### config.mk
export PLATFORM = ihp-sg13g2
export DESIGN_NAME = lab2_proc_mem_arb
export DESIGN_NICKNAME = d
export VERILOG_FILES = /design/src/rtl/lab2_proc_mem_arb.sv
export SDC_FILE = /design/constraint.sdc
export NUM_CORES = 1
export LEC_CHECK = 0
export ABC_AREA = 1
export BUFFER_PORTS_ARGS = -buffer_cell sg13g2_buf_2
export CORE_ASPECT_RATIO = 1.25
export CORE_UTILIZATION = 32
export CTS_CLUSTER_DIAMETER = 80
export DETAILED_ROUTE_END_ITERATION = 12
export PLACE_DENSITY = 0.92
export SYNTH_ARGS = -nofsm -noshare
export SYNTH_HDL_FRONTEND = slang
export SYNTH_SLANG_ARGS = --single-unit
### constraint.sdc
create_clock -name clk -period 2.6 [get_ports clk]
set_clock_uncertainty 0.1 [all_clocks]
set_input_delay 0.13 -clock clk [delete_from_list [all_inputs] [get_ports clk]]
set_output_delay 0.13 -clock clk [all_outputs]
set_load 0.02 [all_outputs]
### src/rtl/lab2_proc_mem_arb.sv
// Two-to-one memory request arbiter that shares one memory port and steers responses back by opaque[7].
// Define LAB2_PROC_MEM_ARB_FIXED_PRIO_EN for fixed dmem-over-imem priority instead of round-robin.

package lab2_proc_mem_arb_pkg;

    typedef struct packed {
        logic [2:0]  msg_type;
        logic [7:0]  opaque;
        logic [31:0] addr;
        logic [1:0]  len;
        logic [31:0] data;
    } mem_req_4B_t;

    typedef struct packed {
        logic [2:0]  msg_type;
        logic [7:0]  opaque;
        logic [1:0]  test;
        logic [1:0]  len;
        logic [31:0] data;
    } mem_resp_4B_t;

endpackage

module lab2_proc_mem_arb
    import lab2_proc_mem_arb_pkg::*;
#(
    parameter int p_max_inflight = 2
) (
    input  logic         clk,
    input  logic         reset,

    input  mem_req_4B_t  imemreq_msg,
    input  logic         imemreq_val,
    output logic         imemreq_rdy,

    input  mem_req_4B_t  dmemreq_msg,
    input  logic         dmemreq_val,
    output logic         dmemreq_rdy,

    output mem_req_4B_t  memreq_msg,
    output logic         memreq_val,
    input  logic         memreq_rdy,

    input  mem_resp_4B_t memresp_msg,
    input  logic         memresp_val,
    output logic         memresp_rdy,

    output mem_resp_4B_t imemresp_msg,
    output logic         imemresp_val,
    input  logic         imemresp_rdy,

    output mem_resp_4B_t dmemresp_msg,
    output logic         dmemresp_val,
    input  logic         dmemresp_rdy
);

    localparam logic [2:0] MAX_INFLIGHT = 3'(p_max_inflight);

    logic [2:0] imem_cnt;
    logic [2:0] dmem_cnt;
    logic       lock;
    logic       lock_port;
    logic       imem_full;
    logic       dmem_full;
    logic       imem_elig;
    logic       dmem_elig;
    logic       grant;
    logic       req_fire;
    logic       resp_fire;
    logic       resp_port;
    logic       imem_inc;
    logic       imem_dec;
    logic       dmem_inc;
    logic       dmem_dec;

    function automatic logic [2:0] next_cnt(input logic [2:0] cnt, input logic inc,
                                            input logic dec);
        if (inc && !dec)
            return cnt + 3'd1;
        if (dec && !inc && cnt != 3'd0)
            return cnt - 3'd1;
        return cnt;
    endfunction

    assign imem_full = (imem_cnt >= MAX_INFLIGHT);
    assign dmem_full = (dmem_cnt >= MAX_INFLIGHT);
    assign imem_elig = imemreq_val && !imem_full;
    assign dmem_elig = dmemreq_val && !dmem_full;

`ifdef LAB2_PROC_MEM_ARB_FIXED_PRIO_EN
    always_comb begin
        if (lock)
            grant = lock_port;
        else
            grant = dmem_elig;
    end
`else
    logic last_grant;

    // A tie goes to the port that did not win last; otherwise the lone eligible port wins.
    always_comb begin
        if (lock)
            grant = lock_port;
        else if (imem_elig && dmem_elig)
            grant = ~last_grant;
        else
            grant = dmem_elig;
    end

    always_ff @(posedge clk) begin
        if (reset)
            last_grant <= 1'b1;
        else if (req_fire)
            last_grant <= grant;
    end
`endif

    assign memreq_val  = !reset && (grant ? dmem_elig : imem_elig);
    assign imemreq_rdy = !reset && !grant && memreq_rdy && !imem_full;
    assign dmemreq_rdy = !reset &&  grant && memreq_rdy && !dmem_full;
    assign req_fire    = memreq_val && memreq_rdy;

    always_comb begin
        memreq_msg           = grant ? dmemreq_msg : imemreq_msg;
        memreq_msg.opaque[7] = grant;
    end

    assign resp_port    = memresp_msg.opaque[7];
    assign imemresp_val = !reset && memresp_val && !resp_port;
    assign dmemresp_val = !reset && memresp_val &&  resp_port;
    assign memresp_rdy  = !reset && (resp_port ? dmemresp_rdy : imemresp_rdy);
    assign resp_fire    = memresp_val && memresp_rdy;

    always_comb begin
        imemresp_msg           = memresp_msg;
        imemresp_msg.opaque[7] = 1'b0;
    end

    assign dmemresp_msg = imemresp_msg;

    assign imem_inc = req_fire  && !grant;
    assign dmem_inc = req_fire  &&  grant;
    assign imem_dec = resp_fire && !resp_port;
    assign dmem_dec = resp_fire &&  resp_port;

    // Lock holds the grant while a presented request is stalled so its message stays stable.
    always_ff @(posedge clk) begin
        if (reset) begin
            imem_cnt  <= 3'd0;
            dmem_cnt  <= 3'd0;
            lock      <= 1'b0;
            lock_port <= 1'b0;
        end else begin
            lock     <= memreq_val && !memreq_rdy;
            if (memreq_val && !memreq_rdy)
                lock_port <= grant;
            imem_cnt <= next_cnt(imem_cnt, imem_inc, imem_dec);
            dmem_cnt <= next_cnt(dmem_cnt, dmem_inc, dmem_dec);
        end
    end

`ifndef SYNTHESIS
    logic [2:0] quiet_cnt;

    // Responses to requests issued before a reset may still trickle in for a few cycles.
    always_ff @(posedge clk) begin
        if (reset)
            quiet_cnt <= 3'd4;
        else if (quiet_cnt != 3'd0)
            quiet_cnt <= quiet_cnt - 3'd1;
    end

    always_ff @(posedge clk) begin
        if (!reset && quiet_cnt == 3'd0) begin
            if (imem_dec && !imem_inc && imem_cnt == 3'd0)
                $error("lab2_proc_mem_arb: imem response with no request in flight");
            if (dmem_dec && !dmem_inc && dmem_cnt == 3'd0)
                $error("lab2_proc_mem_arb: dmem response with no request in flight");
        end
    end
`endif

endmodule

-- After elaboration in Yosys (flattened, before gate mapping)
Index checks and enable logic that the tools add are counted.
W data, S select, Z words.
- flip-flop bits (word level): 9
- word-level logic and storage cells: 76
- reduce and logical (&&, ||, !) cells: 41
- bitwise gates (word level): 1
- order comparisons: 2
- add/subtract/negate cells: 4
- muxes and demuxes: 23
- operators by type and width (kind ; number):
    $mux W77 ; 1
    $logic_and A1 B1 Y1 ; 27
    $mux W3 ; 8
    $mux W1 ; 14
    $logic_not A1 Y1 ; 10
    $add A3 B1 Y3 const B ; 2
    $ge A3 B2 Y1 const B ; 2
    $reduce_bool A3 Y1 ; 2
    $sub A3 B1 Y3 const B ; 2
    $reduce_bool A2 Y1 ; 2
    $not A1 Y1 ; 1

-- Depth between registers and ports, before layout
Gate-level depths: netlist of run 1.
- depth after elaboration: 18
- gate-level depth with buffers: 15
- gate-level depth less buffers: 14

-- Least setup slack after synthesis of run 1
Ideal clock, no wire load.
- path type: reg-to-reg
- from: register dmem_cnt[1]
- to: register dmem_cnt[0]
- setup slack: 1.215 ns
- library setup time: 0.121 ns
- arrival: 1.164 ns
- stages on the path, launching flop included: 14
- cell sequence: dfrbpq_1 -> nor2_2 -> nand2_2 -> nor2b_2 -> nand2_2 -> nand2_2 -> buf_8 -> nand3_1 -> nand2_2 -> nand3_1 -> nand3_1 -> nand2_2 -> xnor2_1 -> nor2_1
- word-level cells in the longest chain between the ends: 17
- elaborated cells on any way between the ends: 24
- classes of those cells: order compare (1); mux (11); reduce/logical (12)
- ends and longest elaborated chain (element ; RTL line ; source):
    start: declaration ; 60 ; logic [2:0] dmem_cnt;
    start signal: assignment ; 158 ; dmem_cnt <= next_cnt(dmem_cnt, dmem_inc, dmem_dec);
    $ge A3 B2 Y1 (*) ; 86 ; assign dmem_full = (dmem_cnt >= MAX_INFLIGHT);
    $logic_not A1 Y1 (*) ; 88 ; assign dmem_elig = dmemreq_val && !dmem_full;
    $logic_and A1 B1 Y1 (*) ; 88 ;
    $logic_and A1 B1 Y1 ; 104 ; else if (imem_elig && dmem_elig)
    $mux W1 ; 104 ;
    $mux W1 ; 102 ; if (lock)
    $mux W1 (*) ; 118 ; assign memreq_val = !reset && (grant ? dmem_elig : imem_elig);
    $logic_and A1 B1 Y1 (*) ; 118 ;
    named net memreq_val ; 41 ; output logic memreq_val,
    $logic_and A1 B1 Y1 (*) ; 121 ; assign req_fire = memreq_val && memreq_rdy;
    $logic_and A1 B1 Y1 (*) ; 142 ; assign dmem_inc = req_fire && grant;
    $logic_not A1 Y1 ; 80 ; if (dec && !inc && cnt != 3'd0)
    $logic_and A1 B1 Y1 (2 in series) ; 80 ;
    $mux W1 (2 in series) ; 80 ;
    $mux W1 ; 148 ; if (reset) begin
    $reduce_bool A2 Y1 (no source line) ; - ;
Mark *: on every way through the listed nets, which the timed path passes. The rest lies on a longest branch. The select of a mux whose other input is x is not followed.
A chain may end at the register's enable or synchronous reset.

==> results of run 1 <==
==> cell type report <==
class	count	area [µm²]	share of cell area [%]
Clock inverter	1	5.44	0.109
Timing Repair Buffer	256	2300	46.2
Sequential cell	9	441	8.85
Multi-Input combinational cell	149	2030	40.8
Clock buffer	3	43.5	0.874
Inverter	14	79.8	1.60
Tie cell	11	79.8	1.60
==> kinds of logic (layout without fill, tap and decap cells) <==
logic type | count (synthesis) | count (layout) | synth area share [%]
flip-flops | 9 | 9 | 13.2
XOR/XNOR | 2 | 2 | 0.867
other | 2 | 11 | 0.433
AO/OA/AOI/OAI | 8 | 8 | 2.17
buffers and inverters | 119 | 274 | 25.7
multiplexers | 76 | 76 | 41.2
AND/OR/NAND/NOR | 63 | 63 | 16.5
==> critical path: cells and delay by family, from the launching register on <==
kind,cells,cell delay (ps)
multiplexers,1,200
flip-flops,1,210
buffers and inverters,5,890
AND/OR/NAND/NOR,5,380
==> registers in the layout, indices dropped and copies added, names as in the netlist <==
name and count:
lock 1, dmem_cnt 3, imem_cnt 3, last_grant 1, lock_port 1
==> stage by stage <==
| step | std cells | total power (µW) | util, % |
|---|---|---|---|
| final | 443 | 683 | 49.8 |
| after global routing | 443 | 715 | 49.8 |
| after CTS | 443 | 685 | 49.8 |
| after global placement | 439 | 595 | 49.3 |
| after floorplan | 288 | 485 | - |
| after detailed placement | 439 | 605 | 49.3 |
==> worst paths after layout <==
check | from | end | cells past startpoint
setup / recovery | dmem_cnt[1] | memreq_msg[64] | 11
hold / removal | reset | imem_cnt[2] | 4
setup reg to reg | dmem_cnt[1] | dmem_cnt[1] | 12
hold reg to reg | imem_cnt[2] | imem_cnt[2] | 2
==> cells in the mapped netlist (2+ instances only) <==
cell type  number  area, µm²
xnor2_1         2       29.0
o21ai_1         3       27.2
nor3_1          4       36.3
dfrbpq_1        9        441
nand2_2         5       54.4
a21oi_1         5       45.4
buf_2           2       18.1
nand4_1         3       32.7
nor2_1         11       79.8
nand3b_1        2       25.4
inv_2           2       14.5
inv_1          12       65.3
nand3_1        11       99.8
nand2_1        18        131
nor2b_1         4       36.3
mux2_1         76       1380
buf_1         102        740
==> power by group through the flow <==
stage	combinational [µW]	clock [µW]	sequential (µW)
5_1_grt	434	87.3	194
4_1_cts	410	81.4	194
6_report	410	79.0	194
2_1_floorplan	290	0	195
3_3_place_gp	399	0	196
3_5_place_dp	409	0	196
==> layer usage <==
| metal | global-route usage (%) | vias up | wire length (µm) |
|---|---|---|---|
| Metal4 | 0.303 | 0 | 463 |
| Metal2 | 23.8 | 1147 | 7800 |
| Metal1 | - | 1153 | - |
| Metal3 | 16.4 | 81 | 7210 |
| Metal5 | 0 | - | 0 |
==> results.py, run 1 <==
metrics = {
    "global_route": {
        "grtUsageTotal_pct": 9.90,
        "grt_max_degree": 9,
        "grt_pass1_wl_um": 19900,
        "grt_antenna_before_repair": 0,
        "gr-total-overflow": 0,
        "first_global_vias": 2351,
    },
    "worst_hold_path": {
        "hp-class": "in -> reg",
    },
    "logic_synthesis": {
        "synth-seq-cells": 9,
        "synth_cell_type_count": 25,
        "synth_area_per_cell_um2": 12.0,
        "synth_flop_cell": "dfrbpq_1",
        "ys_seq_area_share_pct": 13.2,
        "yosys_warnings": 1,
        "postSynthCellCount": 279,
        "syn_area_mm2": 0.00335,
    },
    "routing": {
        "vias": 2381,
        "route.detailed.wl_per_inst_um": 34.9,
        "wl_um": 15500,
        "first_pass_iters": 4,
        "viasPerCell": 5.37,
        "drc": 0,
        "drt_iter0_markers": 163,
        "ant_nets": 0,
    },
    "finish": {
        "drive_above_1_share_pct": 58.0,
        "antenna_cells": 0,
        "fillers": 596,
        "mostFrequentLayoutCells": "244 x buf_2, 76 x mux2_1, 18 x nand2_1",
        "fin_nets": 653,
        "fin_area_mm2": 0.00498,
        "layout_commonest_cell": "buf_2",
        "syn_to_final_growth_pct": 48.8,
    },
    "setup_path": {
        "critical_path.max_stage_delay_ps": 220,
        "path_cells": "nor2_2, nand2_2, nor2b_2, nand2_2, nand2_2, buf_2, buf_1, buf_1, buf_1, mux2_1, buf_2",
        "cp.required_ps": 2370,
        "cp-end-kind": "output pin",
        "cp_max_fo": 8,
        "r2r_slack_ps": 970,
        "worstSetupPathType": "reg -> out",
        "worstSetupStartpointType": "flip-flop",
        "cp_slowest_cell": "buf_1",
        "worstPathArrival_ps": 1860,
    },
    "floorplanning": {
        "die_w_um": 127,
        "num_rows": 29,
        "die_y_um": 149,
        "core_area_mm2": 0.0100,
        "io_pins": 386,
        "n_tap_cell": 0,
        "floorplan.initialDensity_pct": 33.5,
        "die_area_mm2": 0.0189,
    },
    "power_and_ir_drop": {
        "power_density_mw_per_mm2": 137,
        "pwr-share-comb_pct": 60.1,
        "switchingPower_uw": 235,
        "pwr-share-clk_pct": 11.6,
        "pwr-share-seq_pct": 28.3,
        "swShare_pct": 34.4,
        "p_leak_uw": 0.353,
        "cellInternalPower_uw": 448,
        "worst_ir_drop_vdd_v": 0.00128,
    },
    "clock_network": {
        "cts_tree": "done",
        "cts_max_level": 1,
        "clockBufferDepth": 2,
        "cts_setup_buffers": 0,
        "cts_resized": 0,
        "holdBufCountCts": 0,
        "clk_latency_ps": 170,
        "path_clk_slew_ps": 40,
        "cts.root.buffer_cell": "buf_4",
        "cts.sinks": 9,
        "cts_made_buffers": 3,
    },
    "placement": {
        "dpl_cell_area_mm2": 0.00493,
        "globalplace.congestion": 0.523,
        "dp_slack_ps": 718,
        "dp.final_hpwl_um": 14400,
        "io_buffers": 243,
    },
    "sta": {
        "drv_fanout": 0,
        "worst_slack_ps": 510,
        "max-slew-margin-rel_pct": 91.4,
        "fmax_ghz": 0.478,
        "tightest_slew_ps": 215,
        "final_hold_viol_count": 0,
        "period_needed_ps": 2090,
        "setup_viol": 0,
        "post-route-period-util_pct": 80.4,
        "tns_ps": 0,
        "whs_ps": 94.3,
        "drv_slew": 0,
        "rsz0062_at_grt": "no",
    },
    "outcome": {
        "status": "finished clean",
    },
    "run": {
        "max_cap_viol_count": 0,
    },
}
Power figures use the tool's default switching activity.
==> run 2: changes to the inputs <==
--- a/config.mk
+++ b/config.mk
@@ -5,13 +5,13 @@
 export SDC_FILE = /design/constraint.sdc
 export NUM_CORES = 1
 export LEC_CHECK = 0
-export ABC_AREA = 1
+export ABC_AREA = 0
 export BUFFER_PORTS_ARGS = -buffer_cell sg13g2_buf_2
 export CORE_ASPECT_RATIO = 1.25
-export CORE_UTILIZATION = 32
+export CORE_UTILIZATION = 31
 export CTS_CLUSTER_DIAMETER = 80
 export DETAILED_ROUTE_END_ITERATION = 12
-export PLACE_DENSITY = 0.92
+export PLACE_DENSITY = 0.88
 export SYNTH_ARGS = -nofsm -noshare
 export SYNTH_HDL_FRONTEND = slang
 export SYNTH_SLANG_ARGS = --single-unit
==> constraint.sdc (replaced) <==
create_clock -name clk -period 2 [get_ports clk]
set_clock_uncertainty 0.1 [all_clocks]
set_input_delay 0.1 -clock clk [delete_from_list [all_inputs] [get_ports clk]]
set_output_delay 0.1 -clock clk [all_outputs]
set_load 0.02 [all_outputs]
==> run 2 against run 1 <==
Net effect: critical endpoint is now memreq_msg[6]; first-iteration DRC count is 6.1% lower; synthesized cell count decreased by 6.5%; clock power increased by 26%; wire length shrank 4.4%; design area down 0.36%; global-route usage shrank 0.86 points.
==> results.py, run 2 <==
metrics = {
    "outcome": {
        "status": "finished clean",
    },
    "setup_path": {
        "worstSetupStartpointType": "flip-flop",
        "cp_slowest_cell": "dfrbpq_1",
        "cp_max_fo": 8,
        "cp_common_cell": "buf_2",
        "critPathTopFamily": "buffers and inverters",
        "worstSetupPathType": "reg -> out",
        "critical_path.max_stage_delay_ps": 220,
        "cp.required_ps": 1800,
        "cp-end-kind": "output pin",
        "path_cells": "nor2_2, nand3b_1, o21ai_1, buf_2, buf_2, buf_1, mux2_1, buf_2",
        "worstPathArrival_ps": 1600,
        "cp_num_buf_inv": 4,
    },
    "sta": {
        "final_hold_viol_count": 0,
        "max-slew-margin-rel_pct": 88.2,
        "period_needed_ps": 1800,
        "setup_viol": 0,
        "drv_fanout": 0,
        "tns_ps": 0,
        "fmax_ghz": 0.555,
        "rsz0062_at_grt": "no",
        "tightest_slew_ps": 296,
        "drv_slew": 0,
        "post-route-period-util_pct": 90.2,
    },
    "worst_hold_path": {
        "hp-class": "in -> reg",
    },
    "global_route": {
        "first_global_vias": 2344,
        "gr-total-overflow": 0,
        "grt_antenna_before_repair": 0,
        "grt_pass1_wl_um": 19500,
        "grt_max_degree": 9,
        "grtUsageTotal_pct": 9.04,
    },
    "clock_network": {
        "cts_setup_buffers": 0,
        "clockBufferDepth": 2,
        "cts.sinks": 9,
        "cts.root.buffer_cell": "buf_4",
        "cts_max_level": 1,
        "path_clk_slew_ps": 40,
        "holdBufCountCts": 0,
        "cts_resized": 0,
        "cts_made_buffers": 3,
        "cts_tree": "done",
        "clk_latency_ps": 170,
    },
    "placement": {
        "globalplace.congestion": 0.582,
        "dpl_cell_area_mm2": 0.00492,
        "dp.final_hpwl_um": 13600,
        "io_buffers": 243,
    },
    "floorplanning": {
        "floorplan.initialDensity_pct": 32.5,
        "num_rows": 30,
        "io_pins": 386,
        "n_tap_cell": 0,
        "die_area_mm2": 0.0199,
        "core_area_mm2": 0.0107,
        "die_y_um": 153,
        "die_w_um": 130,
    },
    "routing": {
        "drt_iter0_markers": 153,
        "first_pass_iters": 4,
        "drc": 0,
        "vias": 2245,
        "viasPerCell": 5.23,
        "ant_nets": 0,
        "route.detailed.wl_per_inst_um": 34.5,
        "wl_um": 14800,
    },
    "finish": {
        "mostFrequentLayoutCells": "245 x buf_2, 76 x mux2_1, 15 x buf_1",
        "fin_area_mm2": 0.00496,
        "layout_commonest_cell": "buf_2",
        "ff_latch_area_um2": 441,
        "fin_nets": 639,
        "antenna_cells": 0,
        "syn_to_final_growth_pct": 43.2,
        "drive_above_1_share_pct": 60.1,
        "multi_input_area_mm2": 0.00204,
        "fin_util_pct": 46.5,
        "reg_top3": "dmem_cnt x3, imem_cnt x3",
        "fillers": 658,
    },
    "logic_synthesis": {
        "synth_flop_cell": "dfrbpq_1",
        "yosys_warnings": 1,
        "synth_cell_type_count": 29,
        "synth_area_leaders": "mux2_1 40%, buf_1 20%, dfrbpq_1 13%",
        "synth_area_per_cell_um2": 13.3,
        "synth-seq-cells": 9,
        "ys_seq_area_share_pct": 12.7,
        "synthTopCellsByCount": "95 x buf_1, 76 x mux2_1, 9 x buf_8, 9 x dfrbpq_1",
        "postSynthCellCount": 261,
        "synth.most_common_cell": "buf_1",
        "syn_area_mm2": 0.00347,
        "yosys.area.top_type": "mux2_1",
        "yosys.area.top_type_share_pct": 39.8,
    },
    "run": {
        "max_cap_viol_count": 0,
    },
    "power_and_ir_drop": {
        "p_leak_uw": 0.393,
        "worst_ir_drop_vdd_v": 0.00161,
        "power_density_mw_per_mm2": 184,
    },
}
-- run 2: cells by family (layout without fill, tap and decap cells) --
group	Yosys count	in the layout	share of synthesized area, %
buf+inv	109	268	28.0
mux	76	76	39.8
simple gates	50	50	14.2
compound gates	13	13	4.08
flops	9	9	12.7
other cells	2	11	0.419
xor+xnor	2	2	0.838
-- run 2: cell type report --
class,count,area share (%)
clock buffers,3,0.877
clock inverters,1,0.110
inverters,4,0.439
multi-input cells,141,41.1
flip-flops and latches,9,8.88
tie cells,11,1.61
repair buffers,260,47.0
-- run 2: final timing paths --
kind,start,endpoint,slack [ps],depth (start not counted)
setup / recovery,dmem_cnt[1],memreq_msg[6],200,8
hold / removal,memreq_rdy,lock,10,2
setup reg to reg,imem_cnt[1],imem_cnt[1],750,5
hold reg to reg,dmem_cnt[2],dmem_cnt[2],230,2
-- run 2: metrics by stage --
stage	instances	power [µW]	worst slack, ps	hold WS [ps]
after floorplan	270	678	840	52.8
after global placement	425	802	431	100
after detailed placement	425	812	397	100
after CTS	429	915	208	3.25
after global routing	429	956	75.3	10.9
final	429	911	197	12.3
-- run 2: metal layers --
layer / up-vias / GRT usage [%] / routed length, µm
Metal2: 1075 / 20.0 / 6790
Metal4: 0 / 0.251 / 227
Metal5: - / 0 / 0
Metal1: 1130 / - / -
Metal3: 40 / 16.2 / 7780
-- run 2: power by group --
part           switching, µW  internal [µW]
clock                   42.5           56.5
sequential              5.43            250
combinational            267            290
total                    315            597
==> run 3: changes to the inputs <==
--- a/config.mk
+++ b/config.mk
@@ -9,9 +9,11 @@
 export BUFFER_PORTS_ARGS = -buffer_cell sg13g2_buf_2
 export CORE_ASPECT_RATIO = 1.25
 export CORE_UTILIZATION = 31
+export CTS_BUF_LIST = sg13g2_buf_8
 export CTS_CLUSTER_DIAMETER = 80
 export DETAILED_ROUTE_END_ITERATION = 12
 export PLACE_DENSITY = 0.88
+export SKIP_CTS_REPAIR_TIMING = 1
 export SYNTH_ARGS = -nofsm -noshare
 export SYNTH_HDL_FRONTEND = slang
 export SYNTH_SLANG_ARGS = --single-unit
==> run 3 against run 2 <==
Net effect: power grew 7.0%; worst hold slack gained 44 ps; design area grew 0.55%; die area is the same; fmax grew 3.0%; cell count is the same; non-clock buffer count is the same; wire length shrank 0.41%; global-route usage is essentially flat; critical path type unchanged; largest cell class unchanged; largest power group unchanged.
==> results.py, run 3 (synthesis results as in run 2) <==
metrics = {
    "routing": {
        "ant_nets": 0,
        "drt_iter0_markers": 154,
        "viasPerCell": 5.24,
        "wl_um": 14700,
        "route.detailed.wl_per_inst_um": 34.3,
        "first_pass_iters": 4,
        "drc": 0,
        "vias": 2246,
    },
    "clock_network": {
        "cts_made_buffers": 3,
        "cts.root.buffer_cell": "buf_8",
        "clk_latency_ps": 120,
        "cts_tree": "done",
        "clockBufferDepth": 2,
        "path_clk_slew_ps": 30,
        "cts.sinks": 9,
        "cts_max_level": 1,
    },
    "power_and_ir_drop": {
        "pwr-share-seq_pct": 26.3,
        "power_density_mw_per_mm2": 195,
        "cellInternalPower_uw": 653,
        "worst_ir_drop_vdd_v": 0.00197,
        "fin_total_pwr_uw": 976,
        "pwr-share-clk_pct": 16.6,
        "switchingPower_uw": 322,
        "pwr-share-comb_pct": 57.1,
        "swShare_pct": 33.0,
        "p_leak_uw": 0.392,
    },
    "setup_path": {
        "worstSetupPathType": "reg -> out",
        "cp_max_fo": 8,
        "cp.required_ps": 1800,
        "worstPathArrival_ps": 1550,
        "worstSetupStartpointType": "flip-flop",
        "cp-end-kind": "output pin",
    },
    "floorplanning": {
        "die_y_um": 153,
        "die_area_mm2": 0.0199,
        "core_area_mm2": 0.0107,
        "io_pins": 386,
        "die_w_um": 130,
        "n_tap_cell": 0,
        "num_rows": 30,
        "floorplan.initialDensity_pct": 32.5,
    },
    "sta": {
        "fmax_ghz": 0.571,
        "rsz0062_at_grt": "no",
        "final_hold_viol_count": 0,
        "period_needed_ps": 1750,
        "drv_fanout": 0,
        "max-slew-margin-rel_pct": 88.1,
        "tightest_slew_ps": 299,
        "post-route-period-util_pct": 87.5,
        "drv_slew": 0,
        "tns_ps": 0,
        "setup_viol": 0,
    },
    "finish": {
        "antenna_cells": 0,
        "drive_above_1_share_pct": 60.1,
        "fin_util_pct": 46.8,
        "mostFrequentLayoutCells": "245 x buf_2, 76 x mux2_1, 15 x buf_1",
        "multi_input_area_mm2": 0.00204,
        "fillers": 657,
        "layout_commonest_cell": "buf_2",
        "ff_latch_area_um2": 441,
        "syn_to_final_growth_pct": 44.0,
        "reg_top3": "dmem_cnt x3, imem_cnt x3",
        "fin_area_mm2": 0.00499,
        "fin_nets": 639,
    },
    "outcome": {
        "status": "finished clean",
    },
    "global_route": {
        "gr-total-overflow": 0,
        "grt_antenna_before_repair": 0,
        "grtUsageTotal_pct": 9.05,
        "grt_max_degree": 9,
        "first_global_vias": 2349,
        "grt_pass1_wl_um": 19500,
    },
    "placement": {
        "dp.final_hpwl_um": 13600,
        "globalplace.congestion": 0.582,
        "io_buffers": 243,
        "dpl_cell_area_mm2": 0.00492,
    },
    "worst_hold_path": {
        "hp-class": "in -> reg",
    },
    "run": {
        "max_cap_viol_count": 0,
    },
}
## run 3: cell types whose count changed in the layout (fill, tap and decap cells not counted)
| cell | change |
|---|---|
| buf_4 | -3 |
| buf_8 | +3 |
## run 3: area by class of cell
class,count,share of cell area [%]
multi-input combinational,141,40.9
inverter,4,0.436
tie,11,1.60
timing repair buffer,260,46.7
clock buffer,3,1.42
clock inverter,1,0.109
sequential,9,8.83
## run 3: worst max-delay path, stage by stage (launching register included)
cell and delay [ps]:
dfrbpq_1 210, nor2_2 120, nand3b_1 100, o21ai_1 120
buf_2 170, buf_2 150, buf_1 220, mux2_1 210
buf_2 120
## run 3: path summary, 6_finish.rpt
| path | from | to | slack (ps) | depth (start not counted) |
|---|---|---|---|---|
| worst max register to register | imem_cnt[1] | imem_cnt[1] | 750 | 5 |
| worst max-delay path | dmem_cnt[1] | memreq_msg[6] | 250 | 8 |
| worst min register to register | dmem_cnt[2] | dmem_cnt[2] | 220 | 2 |
| worst min-delay path | memreq_rdy | lock | 60 | 2 |
## run 3: power by group through the flow
stage          sequential [µW]  combinational (µW)  clock (µW)
2_1_floorplan              257                 421           0
3_3_place_gp               258                 544           0
3_5_place_dp               258                 554           0
4_1_cts                    256                 556         166
5_1_grt                    257                 591         174
6_report                   256                 557         162
## run 3: metrics by stage
stage,instances,worst slack (ps),hold slack (ps)
floorplan,270,840,52.8
global placement,425,431,100
detailed placement,425,397,100
CTS,429,257,47.4
global route,429,122,59.3
finish,429,249,56.2
## run 3: metal layers
layer,wire length [µm],global-route usage (%)
Metal3,7720,16.2
Metal4,184,0.251
Metal2,6830,20.1
Metal5,0,0
